File: src/rtl/uart_pkg.sv
// Shared UART definitions: the byte width, the receiver/transmitter state
// encodings and small helpers used by both directions.
package uart_pkg;

   localparam int DATA_W = 8;

   typedef enum logic [2:0] {
      RX_IDLE      = 3'd0,
      RX_START     = 3'd1,
      RX_DATA      = 3'd2,
      RX_STOP      = 3'd3,
      RX_WAIT_HIGH = 3'd4
   } rx_state_e;

   typedef enum logic [1:0] {
      TX_IDLE  = 2'd0,
      TX_START = 2'd1,
      TX_DATA  = 2'd2,
      TX_STOP  = 2'd3
   } tx_state_e;

   // Two-of-three vote used to filter each mid-bit sample window.
   function automatic logic maj3(input logic a, input logic b, input logic c);
      return (a & b) | (a & c) | (b & c);
   endfunction

endpackage

File: src/rtl/uart_rx_fifo.sv
// Small synchronous FIFO with a combinational head output; pointers carry
// one extra wrap bit so full and empty are distinguishable.
module uart_rx_fifo #(
   parameter int WIDTH = 8,
   parameter int DEPTH = 4
) (
   input  logic             clk_i,
   input  logic             rst_i,
   input  logic             push_i,
   input  logic             pop_i,
   input  logic [WIDTH-1:0] din_i,
   output logic [WIDTH-1:0] dout_o,
   output logic             full_o,
   output logic             empty_o
);

   localparam int AW = $clog2(DEPTH);
   localparam logic [AW:0] PTR_ONE = (AW+1)'(1);

   logic [WIDTH-1:0] mem_q [DEPTH];
   logic [AW:0]      wr_q, wr_d;
   logic [AW:0]      rd_q, rd_d;
   logic             do_push;
   logic             do_pop;

   assign empty_o = (wr_q == rd_q);
   assign full_o  = (wr_q[AW] != rd_q[AW]) && (wr_q[AW-1:0] == rd_q[AW-1:0]);
   assign dout_o  = mem_q[rd_q[AW-1:0]];

   // A pop on a full FIFO frees the slot the simultaneous push lands in.
   assign do_pop  = pop_i && !empty_o;
   assign do_push = push_i && (!full_o || do_pop);

   always_comb begin
      wr_d = wr_q;
      rd_d = rd_q;
      if (do_push) wr_d = wr_q + PTR_ONE;
      if (do_pop)  rd_d = rd_q + PTR_ONE;
   end

   always_ff @(posedge clk_i) begin
      if (rst_i) begin
         wr_q <= '0;
         rd_q <= '0;
      end else begin
         wr_q <= wr_d;
         rd_q <= rd_d;
      end
   end

   always_ff @(posedge clk_i) begin
      if (do_push) mem_q[wr_q[AW-1:0]] <= din_i;
   end

endmodule

File: src/rtl/uart_rx.sv
// 8N1 UART receiver: synchronizer, majority-vote bit sampling FSM, framing
// and break detection, feeding a small receive FIFO with overrun flag.
module uart_rx
   import uart_pkg::*;
#(
   parameter int CLKS_PER_BIT = 416,
   parameter int FIFO_DEPTH   = 4
) (
   input  logic              clk48,
   input  logic              rst,
   input  logic              rx_serial,
   output logic [DATA_W-1:0] rx_data,
   output logic              rx_valid,
   input  logic              rx_ready,
   output logic              busy,
   output logic              frame_err,
   output logic              break_det,
   output logic              overrun
);

   localparam int HALF = CLKS_PER_BIT / 2;
   localparam int CW   = $clog2(CLKS_PER_BIT);
   localparam logic [CW-1:0] C_LAST = CW'(CLKS_PER_BIT - 1);
   localparam logic [CW-1:0] C_S0   = CW'(HALF - 1);
   localparam logic [CW-1:0] C_S1   = CW'(HALF);
   localparam logic [CW-1:0] C_S2   = CW'(HALF + 1);
   localparam logic [CW-1:0] C_ONE  = CW'(1);

   rx_state_e         state_q;
   logic [CW-1:0]     cnt_q;
   logic [2:0]        bit_q;
   logic [DATA_W-1:0] shreg_q;
   logic [1:0]        samp_q;
   logic              sync1_q, rxs_q;
   logic              frame_err_q, break_q, overrun_q, overrun_d;

   logic              decide;
   logic              bit_val;
   logic              fifo_push, fifo_pop, fifo_full, fifo_empty;
   logic [DATA_W-1:0] fifo_dout;

   // rx_serial is asynchronous; nothing past rxs_q looks at it directly.
   always_ff @(posedge clk48) begin
      if (rst) begin
         sync1_q <= 1'b1;
         rxs_q   <= 1'b1;
      end else begin
         sync1_q <= rx_serial;
         rxs_q   <= sync1_q;
      end
   end

   assign decide  = ((state_q == RX_START) || (state_q == RX_DATA) ||
                     (state_q == RX_STOP)) && (cnt_q == C_S2);
   assign bit_val = maj3(samp_q[0], samp_q[1], rxs_q);

   always_ff @(posedge clk48) begin
      if (cnt_q == C_S0) samp_q[0] <= rxs_q;
      if (cnt_q == C_S1) samp_q[1] <= rxs_q;
      if ((state_q == RX_DATA) && decide) shreg_q <= {bit_val, shreg_q[DATA_W-1:1]};
   end

   always_ff @(posedge clk48) begin
      if (rst) begin
         state_q     <= RX_IDLE;
         cnt_q       <= '0;
         bit_q       <= '0;
         frame_err_q <= 1'b0;
         break_q     <= 1'b0;
      end else begin
         frame_err_q <= 1'b0;
         break_q     <= 1'b0;
         if ((state_q == RX_IDLE) || (state_q == RX_WAIT_HIGH) || (cnt_q == C_LAST))
            cnt_q <= '0;
         else
            cnt_q <= cnt_q + C_ONE;

         case (state_q)
            RX_IDLE: begin
               if (!rxs_q) state_q <= RX_START;
            end
            RX_START: begin
               bit_q <= '0;
               if (decide) state_q <= bit_val ? RX_IDLE : RX_DATA;
            end
            RX_DATA: begin
               if (decide) begin
                  bit_q <= bit_q + 3'd1;
                  if (bit_q == 3'd7) state_q <= RX_STOP;
               end
            end
            RX_STOP: begin
               if (decide) begin
                  if (bit_val) begin
                     state_q <= RX_IDLE;
                  end else begin
                     frame_err_q <= 1'b1;
                     break_q     <= (shreg_q == '0);
                     state_q     <= RX_WAIT_HIGH;
                  end
               end
            end
            RX_WAIT_HIGH: begin
               if (rxs_q) state_q <= RX_IDLE;
            end
            default: state_q <= RX_IDLE;
         endcase
      end
   end

   // The push is issued in the decision cycle so the byte is visible one cycle later.
   assign fifo_push = (state_q == RX_STOP) && decide && bit_val;
   assign fifo_pop  = rx_valid && rx_ready;

   uart_rx_fifo #(
      .WIDTH (DATA_W),
      .DEPTH (FIFO_DEPTH)
   ) u_fifo (
      .clk_i   (clk48),
      .rst_i   (rst),
      .push_i  (fifo_push),
      .pop_i   (fifo_pop),
      .din_i   (shreg_q),
      .dout_o  (fifo_dout),
      .full_o  (fifo_full),
      .empty_o (fifo_empty)
   );

   always_comb begin
      overrun_d = overrun_q;
      if (fifo_push && fifo_full && !fifo_pop) overrun_d = 1'b1;
      else if (fifo_pop)                       overrun_d = 1'b0;
   end

   always_ff @(posedge clk48) begin
      if (rst) overrun_q <= 1'b0;
      else     overrun_q <= overrun_d;
   end

   assign rx_valid  = !fifo_empty;
   assign rx_data   = rx_valid ? fifo_dout : '0;
   assign busy      = (state_q != RX_IDLE);
   assign frame_err = frame_err_q;
   assign break_det = break_q;
   assign overrun   = overrun_q;

endmodule

File: config.mk
export PLATFORM = asap7
export DESIGN_NAME = uart_rx
export DESIGN_NICKNAME = d
export VERILOG_FILES = /design/src/rtl/uart_pkg.sv /design/src/rtl/uart_rx_fifo.sv /design/src/rtl/uart_rx.sv
export SDC_FILE = /design/constraint.sdc
export NUM_CORES = 1
export LEC_CHECK = 0
export BUFFER_PORTS_ARGS = -buffer_cell BUFx2_ASAP7_75t_R
export CAP_MARGIN = 20
export CORE_MARGIN = 1.2
export CORE_UTILIZATION = 60
export CORNER = TC
export DETAILED_ROUTE_END_ITERATION = 6
export GPL_TIMING_DRIVEN = 0
export PLACE_DENSITY = 0.82
export SKIP_LAST_GASP = 1
export SYNTH_ARGS = -nofsm -noshare
export SYNTH_HDL_FRONTEND = slang
export SYNTH_HIERARCHICAL = 1
export SYNTH_MINIMUM_KEEP_SIZE = 0
export SYNTH_SLANG_ARGS = --single-unit
File: constraint.sdc
# times in ps, capacitances in fF
create_clock -name clk48 -period 490 [get_ports clk48]
set_input_delay 73.5 -clock clk48 [delete_from_list [all_inputs] [get_ports clk48]]
set_output_delay 73.5 -clock clk48 [all_outputs]
set_load 5 [all_outputs]
* Word level (Yosys, flattened, before mapping)
Memory sizes are Yosys's and may differ from the RTL's. A register that Yosys moved wholly into a read port is not among the register bits.
Index checks and enable logic that the tools add are counted.
** Storage, ports and cells
- Register bits after elaboration :: 36
- Bits in writable memories :: 32
- Bits of input ports :: 4
- Output and inout bits :: 13
- Word-level logic and storage cells :: 90
- Memories kept :: 1
** Memory list
- u_fifo.mem_q :: depth 4, width 8, read ports 1, clocked after Yosys merged registers in 1, write ports 1, line uart_rx_fifo.sv:20 : logic [WIDTH-1:0] mem_q [DEPTH];
** Operators by class
- $add $sub $neg :: 4
- Eq/ne operators :: 18
- Muxes and demuxes :: 19
- Bitwise operators :: 7
- Reduce and logical (&&, ||, !) cells :: 28
** Operators by type and width (number)
- 9-bit by 8-bit == test with 1-bit output (second input constant) :: 3
- 3-bit 2-to-1 mux :: 8
- 3-bit case mux with 5 select lines :: 1
- 1-bit logical AND :: 10
- 2-bit inequality test (second input constant) :: 5
- 3-bit by 1-bit adder with 3-bit output (second input constant) :: 3
- 9-bit by 1-bit adder with 9-bit output (second input constant) :: 1
- 9-bit == test (second input constant) :: 1
- 8-bit logical NOT :: 1
- 8-bit 2-to-1 mux :: 1
- 3-bit by 2-bit == test with 1-bit output (second input constant) :: 2
- 3-bit == test (second input constant) :: 2
- 2-bit 2-to-1 mux :: 3
- 3-bit case mux with 2 select lines :: 1
- 6-bit AND reduction :: 1
- 1-bit logical OR :: 5
- 1-bit 2-to-1 mux :: 5
- 2-bit nonzero test :: 2
- 4-bit OR reduction :: 1
- 1-bit AND :: 3
- 3-bit by 1-bit == test with 1-bit output (second input constant) :: 1
- 3-bit == test :: 1
- 1-bit logical NOT :: 3
- 3-bit logical NOT :: 1
- 9 further kinds :: 11

* Depth between registers and ports, before layout
Gate-level depths: netlist of run 1.
- Word-level depth :: 9
- Gate-level depth with buffers :: 12

* Hierarchy
Netlist of run 1, hierarchy kept.
** Modules (own cells, without submodules)
- uart_rx_fifo :: times used 1, cells each 234, area an instance 28.241 sq um, sequential area each 11.664 sq um
- uart_rx :: times used 1, cells each 175, area an instance 21.783 sq um, sequential area each 8.748 sq um

* Worst setup path before layout of run 1
OpenSTA, ideal clock, no wires.
- Kind :: register to register
- Start point :: reg u_fifo.rd_q[0]
- End point :: mem u_fifo.mem_q[3][0]
- Data arrival time :: 349.2 ps
- Required time :: 471.0 ps
- Setup slack :: 121.9 ps
- Stages on the path, launching flop included :: 13
- Path buffers :: 2
- Period minus slack after synthesis :: 368.1 ps
- Path through :: DFFHQNx1 > BUFx6f > XOR2x2 > OR3x1 > INVx1 > INVx1 > NAND2x1 > INVx1 > INVx1 > AND4x1 > BUFx2 > OR3x1 > OA21x2
** On the way
- Word-level cells in the longest chain between the ends :: 8
- Elaborated cells on any way between the ends :: 11
- Classes of those cells :: eq/ne (2); mux (2); reduce/logical (7)
** RTL lines
- from (decl) :: line uart_rx_fifo.sv:22 : logic [AW:0] rd_q, rd_d;
- from (signal assigned) :: line uart_rx_fifo.sv:47 : rd_q <= rd_d;
- 3-bit == test :: line uart_rx_fifo.sv:26 : assign empty_o = (wr_q == rd_q);
- named net fifo_empty :: line uart_rx.sv:39 : logic fifo_push, fifo_pop, fifo_full, fifo_empty;
- 1-bit logical NOT :: line uart_rx.sv:140 : assign rx_valid = !fifo_empty;
- named net rx_valid :: line uart_rx.sv:13 : output logic rx_valid,
- 1-bit logical AND :: line uart_rx.sv:113 : assign fifo_pop = rx_valid && rx_ready;
- named net fifo_pop :: line uart_rx.sv:39
- 1-bit logical AND :: line uart_rx_fifo.sv:31 : assign do_pop = pop_i && !empty_o;
- 1-bit logical OR :: line uart_rx_fifo.sv:32 : assign do_push = push_i && (!full_o || do_pop);
- 1-bit logical AND :: line uart_rx_fifo.sv:32
- 1-bit 2-to-1 mux :: line uart_rx_fifo.sv:52 : if (do_push) mem_q[wr_q[AW-1:0]] <= din_i;
- 1-bit 2-to-1 mux (not written as such) :: line uart_rx_fifo.sv:52
- to (decl) :: line uart_rx_fifo.sv:20
The timed path passes the listed nets, and every way through them passes these cells.

* Worst setup path in the final report of run 1
- Start point :: reg cnt_q[1]
- End point :: reg u_fifo.wr_q[2]
** On the way
- Word-level cells in the longest chain between the ends :: 5
** RTL lines
- from (decl) :: line uart_rx.sv:30 : logic [CW-1:0] cnt_q;
- from (signal assigned) :: line uart_rx.sv:76 : cnt_q <= cnt_q + C_ONE;
- 9-bit by 8-bit == test with 1-bit output :: line uart_rx.sv:54 : (state_q == RX_STOP)) && (cnt_q == C_S2);
- 1-bit logical AND :: line uart_rx.sv:54
- 1-bit logical AND (2 in a row) :: line uart_rx.sv:112 : assign fifo_push = (state_q == RX_STOP) && decide && bit_val;
- named net fifo_push :: line uart_rx.sv:39
- 1-bit logical AND :: line uart_rx_fifo.sv:32
- to (signal assigned) :: line uart_rx_fifo.sv:46 : wr_q <= wr_d;
- to (decl) :: line uart_rx_fifo.sv:21 : logic [AW:0] wr_q, wr_d;
The timed path passes the listed nets, and every way through them passes these cells.
A chain may end at the register's enable or synchronous reset.

==> flow_summary_export.csv, run 1 <==
group,metric,value,unit
yosys,synth.most_common_cell,"DFFHQNx1",
yosys,yosysSeqAreaShare,40.8,%
critical_path,critical_path_class,"reg -> reg",
sta,skew,5.63,ps
global_route,grt.total_usage,7.93,%
yosys,synth_xor_xnor_area_share,2.89,%
floorplan,num_rows,33,
clock_network,cts.sinks,70,
yosys,synthFlopType,"DFFHQNx1",
power_and_ir_drop,power-per-cell-area,5890,nW/um2
clock_network,clk_latency,65,ps
critical_path,crit_path_start_kind,"register",
yosys,syn_nets,413,
sta,finalCritPeriodShare,80.3,%
yosys,yosysWarnings,33,
min_path,worstHoldPathType,"in -> reg",
sta,whs,25.2,ps
routing,drt-total-wl,817,um
job,maxCapViolCount,0,
sta,rsz0062_at_grt,"false",
yosys,synth.avg_cell_area,0.122,um2
placement,dp.cells,491,
critical_path,path_buf_inv,2,
sta,relSlewSlack,78.9,%
cells_and_area,drive_above_1_share,28.1,%
power_and_ir_drop,swShare,23.5,%
critical_path,arrival,445,ps
power_and_ir_drop,seqPwrFrac,52.4,%
placement,gp_congestion,0.549,
yosys,synth_compound_area_share,17.8,%
global_route,grt_pass1_wl,1390,um
critical_path,cp-end-kind,"register",
cells_and_area,syn2layout_area_growth,10.1,%
floorplan,die_h,11.5,um
routing,avgViaCountPerCell,6.55,
routing,wl_m3,429,um
floorplan,die_w,11.5,um
routing,wire_per_inst,1.61,um
critical_path,cp_max_fo,10,
routing,m2Wirelength,320,um
clock_network,cts-resized-gates,0,
yosys,synth-simple-area-share,28.6,%
critical_path,cp_cell_sequence,"AND2x2 > AND5x1 > AND4x1 > AND4x1 > INVx1 > OR3x1 > BUFx2 > OAI21x1 > AND3x1",
clock_network,post-cts-setup-buffer-count,0,
power_and_ir_drop,p_int,248,uW
routing,m4_length,49,um
sta,setup_violations,0,
clock_network,h-tree-depth,3,
cells_and_area,antenna_cells,0,
routing,first_pass_iters,4,
critical_path,critical_path.max_stage_delay,78,ps
placement,io_buffers,16,
routing,dr.first_iter.drc_count,67,
yosys,yosysUniqueCellTypes,33,
outcome,status,"completed",
floorplan,io_pins,17,
critical_path,critPathSlowestCell,"DFFHQNx1",
clock_network,clockRootBuffer,"BUFx2",
critical_path,required,542,ps
sta,max_freq,2540,MHz
critical_path,cp_top_family,"simple AND/OR/NAND/NOR gates",
yosys,synth.area.top_cells,"DFFHQNx1 41%, AO21x1 7.9%, AND3x1 7.7%, NAND2x1 5.8%, INVx1 5.7%",
yosys,synth_top_area_share,40.8,%
yosys,synth-async-reset-ratio,0,%
global_route,grt_max_degree,13,
floorplan,die-area,133,um2
floorplan,coreArea,80.8,um2
cells_and_area,final_cell_area,55.1,um2
placement,dpl.hpwl,606,um
yosys,netlist_instances,409,
clock_network,cts_tree,"built",
routing,vias,3320,
global_route,overflow,0,
sta,setup_tns,0,ps
power_and_ir_drop,vdd_ir_drop_max,0.00223,V
global_route,grt_pass1_vias,3127,
yosys,synth_area,50.0,um2
yosys,yosys.area.top_type,"DFFHQNx1",
clock_network,cts_buffers,9,
clock_network,cts_hold_buf,0,
routing,route.detailed.drc,0,
placement,place_area,53.1,um2
yosys,ys_ff_latch,70,
power_and_ir_drop,p_clk_share,40.3,%
routing,ant_nets,0,
yosys,synth_comb_area_leader,"simple AND/OR/NAND/NOR gates",
yosys,synth_common_cells,"70 x DFFHQNx1, 65 x INVx1, 45 x AO21x1, 44 x AND3x1, 33 x NAND2x1",
cells_and_area,fin_nets,440,
sta,slew_viol_final,0,
clock_network,clk_transition_reported_paths,35,ps
yosys,synthAdderAreaFrac,0.262,%
sta,worst_pin_slew,67.5,ps
power_and_ir_drop,pwr-share-comb,7.3,%
critical_path,crit_top_cell,"AND4x1",
power_and_ir_drop,p_switching,76.2,uW
clock_network,cts.path.max_buffers,2,
sta,fin_crit,393,ps
sta,hold_viol_final,0,
floorplan,start_util,61.9,%
cells_and_area,fin_cells,507,
power_and_ir_drop,p_leak,0.0580,uW
==> power groups by stage <==
stage                     Combinational [uW]  Sequential [uW]  Clock (uW)
after global placement                  23.3              178           0
after detailed placement                23.6              178           0
after CTS                               23.7              170         131
after global routing                    25.0              170         137
final                                   23.7              170         131
after floorplan                         20.7              178           0
==> area by class of cell <==
type / count / area (um2)
repair buffers: 16 / 1.17
plain buffers: 20 / 1.97
clock buffers: 13 / 1.76
well taps: 66 / 1.92
clock inverters: 3 / 0.219
multi-input cells: 254 / 24.8
inverters: 65 / 2.84
fillers: 436 / 25.7
flip-flops and latches: 70 / 20.4
==> routing by layer <==
layer	track usage, %	vias to the layer above	part of all wire [%]
M2	17.0	1750	39
M3	16.8	140	53
M5	2.76	0	2.2
M4	1.81	22	6.0
M1	-	1408	-
M7	0	-	0
M6	0	0	0
==> kinds of logic after synthesis <==
family / after synthesis
AND/OR/NAND/NOR: 156
AO/OA/AOI/OAI: 88
adder cells (fa/ha/maj): 1
buffers and inverters: 85
flip-flops: 70
XOR/XNOR: 9
==> worst paths after layout <==
check	from	to	slack (ps)	depth (start not counted)
setup / recovery	cnt_q[1]	u_fifo/wr_q[2]	97	9
setup reg to reg	cnt_q[1]	u_fifo/wr_q[2]	97	9
hold reg to reg	sync1_q	rxs_q	46	1
hold / removal	rx_serial	sync1_q	25	2
==> metrics by stage <==
stage,power [uW],setup WS [ps],util [%]
final,325,96.6,68.2
after detailed placement,201,102,65.7
after global routing,332,81.3,68.2
after global placement,201,102,65.7
after CTS,325,99.0,68.2
after floorplan,198,122,-
==> placed cells by master (no fill, tap or decap), types with 4 or more instances in the layout <==
cell      synthesis  layout
OA211x2          12      12
XNOR2x2           4       4
INVx1            65      65
OA21x2           19      19
AND3x1           44      44
NAND2x1          33      33
AND4x1            7       7
XOR2x2            5       5
AND5x1            4       4
BUFx2            13      38
OAI21x1           5       5
AO21x1           45      45
OR3x1            17      17
DFFHQNx1         70      70
AND2x2           16      16
NOR2x1           16      16
OR2x2             6       6
BUFx6f            4       4
==> registers in the layout (all words and copies together) (netlist names), 2 cells and up, named ones only <==
name          cells
bit_q             3
cnt_q             9
samp_q            2
shreg_q           8
state_q           3
u_fifo/mem_q     32
u_fifo/rd_q       3
u_fifo/wr_q       3
Note: power is estimated with default switching activity, not from simulation.
==> run 2: changes to the inputs <==
CORE_UTILIZATION = 55   (was 60)
PLACE_DENSITY = 0.79   (was 0.82)
clock period = 333 ps   (was 490 ps; I/O delays follow)
==> run 2 against run 1 <==
Compared with the run above: the run now ends with negative setup slack unresolved; highest routed layer unchanged; register-to-register slack worse by 110 ps; setup slack worse by 110 ps; sequential share of layout area down 2.6 points; die area up 7.2%; total power up 42%; clock skew up 0.56 ps; final area up 7.8%; via count up 9.8%; critical endpoint is now u_fifo/mem_q[2][0]; utilization up 0.27 points; non-clock buffer count up 25; largest power group unchanged.
==> flow_summary_export.csv, run 2 (synthesized netlist as in run 1, its figures left out) <==
group,metric,value,unit
floorplan,die_h,11.9,um
clock_network,cts.sinks,70,
sta,rsz0062_at_grt,"true",
floorplan,io_pins,17,
critical_path,ff2ff_path_depth,9,
cells_and_area,fin_nets,466,
power_and_ir_drop,power-per-cell-area,7750,nW/um2
clock_network,h-tree-depth,3,
cells_and_area,drive_above_1_share,35.4,%
critical_path,r2r-start,"cnt_q[8]",
floorplan,die-area,142,um2
critical_path,crit_path_start_kind,"register",
floorplan,coreArea,86.8,um2
routing,route.detailed.drc,0,
routing,vias,3647,
routing,drt-total-wl,939,um
sta,relSlewSlack,82.3,%
critical_path,arrival,394,ps
sta,finalCritPeriodShare,103,%
placement,dp.cells,493,
floorplan,start_util,57.7,%
critical_path,worstReg2RegEnd,"u_fifo/mem_q[2][0]",
clock_network,cts_buffers,9,
global_route,grt.total_usage,8.30,%
sta,max_freq,2910,MHz
global_route,grt_pass1_wl,1520,um
outcome,status,"finished, violations left",
job,maxCapViolCount,0,
cells_and_area,largest_register_ffs,32,
routing,avgViaCountPerCell,6.83,
sta,hold_viol_final,0,
sta,skew,6.19,ps
placement,io_buffers,16,
cells_and_area,final_cell_area,59.4,um2
clock_network,clk_latency,64,ps
clock_network,clk_transition_reported_paths,35,ps
critical_path,r2r_slack,-10,ps
clock_network,clockRootBuffer,"BUFx2",
sta,setup_violations,40,
critical_path,critical_path_class,"reg -> reg",
sta,setup_tns,-236,ps
placement,place_area,53.5,um2
critical_path,required,384,ps
routing,wire_per_inst,1.76,um
power_and_ir_drop,p_leak,0.0691,uW
global_route,overflow,0,
min_path,worstHoldPathType,"in -> reg",
cells_and_area,fin_cells,534,
clock_network,cts_tree,"built",
global_route,grt_pass1_vias,3254,
clock_network,cts.path.max_buffers,2,
routing,first_pass_iters,5,
sta,worst_pin_slew,56.7,ps
sta,whs,10.6,ps
global_route,grt_max_degree,12,
min_path,min_path_cells,3,
cells_and_area,final_common_cell,"DFFHQNx1",
floorplan,die_w,11.9,um
floorplan,num_rows,34,
placement,gp_congestion,0.585,
outcome,violations,"negative setup slack",
routing,dr.first_iter.drc_count,84,
critical_path,cp-end-kind,"register",
critical_path,cp-startpoint,"cnt_q[8]",
critical_path,cp_max_fo,4,
sta,slew_viol_final,0,
routing,ant_nets,0,
cells_and_area,syn2layout_area_growth,18.7,%
power_and_ir_drop,vdd_ir_drop_max,0.00253,V
min_path,hold_start,"rst",
cells_and_area,final_cell_mix,"69 x DFFHQNx1, 61 x INVx1, 45 x AO21x1, 42 x AND3x1, 30 x NAND2x1",
placement,dpl.hpwl,612,um
min_path,hold_end,"u_fifo/rd_q[2]",
cells_and_area,antenna_cells,0,
sta,postLayoutSetupSlackWorst,-10.3,ps
sta,fin_crit,343,ps
power_and_ir_drop,power,460,uW
-- run 2: changes by cell type in the layout (fill, tap and decap cells not counted), sizes merged --
cell,previous run,this run
BUF,49,75
INV,68,67
-- run 2: worst max-delay path, stage by stage, from the launching register on --
cell and delay (ps):
DFFHQNx1 70, AND2x2 27, AND5x2 37, AND4x1 36, AND4x2 43, BUFx3 24, AND3x4 29, BUFx3 23
AND3x1 25, AO21x1 16
-- run 2: through the flow --
| step | setup WS (ps) | utilization [%] |
|---|---|---|
| 4_1_cts | -17.4 | 67.2 |
| 2_1_floorplan | -12.5 | - |
| 6_report | -10.3 | 68.4 |
| 3_5_place_dp | -31.4 | 61.6 |
| 3_3_place_gp | -29.5 | 61.6 |
| 5_1_grt | -16.9 | 68.4 |
-- run 2: cell type report --
cell class / count / area [um2]
timing repair inverter: 1 / 0.0729
inverter: 65 / 2.93
clock inverter: 1 / 0.0729
buffer: 19 / 2.43
tap: 68 / 1.98
multi-input combinational: 254 / 25.7
sequential: 70 / 20.4
timing repair buffer: 42 / 4.07
clock buffer: 14 / 1.65
fill: 435 / 27.4
-- run 2: what timing repair did --
| action | in CTS | in global routing |
|---|---|---|
| cloned | 5 | 3 |
| hold buffers | 0 | 1 |
| setup buffers | 14 | 4 |
| hold endpoints to repair | 0 | 1 |
| gates resized for setup | 55 | 14 |
| pin swaps | 43 | 9 |
| endpoints found under the setup margin | 45 | 43 |
-- run 2: worst max-delay path by stage --
| stage | endpoint | cells past startpoint |
|---|---|---|
| after floorplan | u_fifo/wr_q[2] | 9 |
| after CTS | u_fifo/wr_q[2] | 9 |
| after detailed placement | u_fifo/wr_q[2] | 9 |
| after global routing | u_fifo/wr_q[2] | 9 |
| final | u_fifo/mem_q[2][0] | 9 |
| after global placement | u_fifo/mem_q[3][5] | 8 |
-- run 2: power breakdown --
group          switching (uW)  leakage [uW]  internal, uW  total (uW)
sequential              0.754        0.0153           249         250
combinational            20.3        0.0516          15.5        35.9
clock                    87.7       0.00212          86.7         174
total                     109        0.0691           352         460
-- run 2: metal layers --
layer  vias up  routed length [um]  track usage, %
M7           -                   0               0
M4          23                  87            2.23
M1        1459                   -               -
M5           0                  20            2.72
M3         199                 471            16.7
M6           0                   0               0
M2        1966                 359            18.8
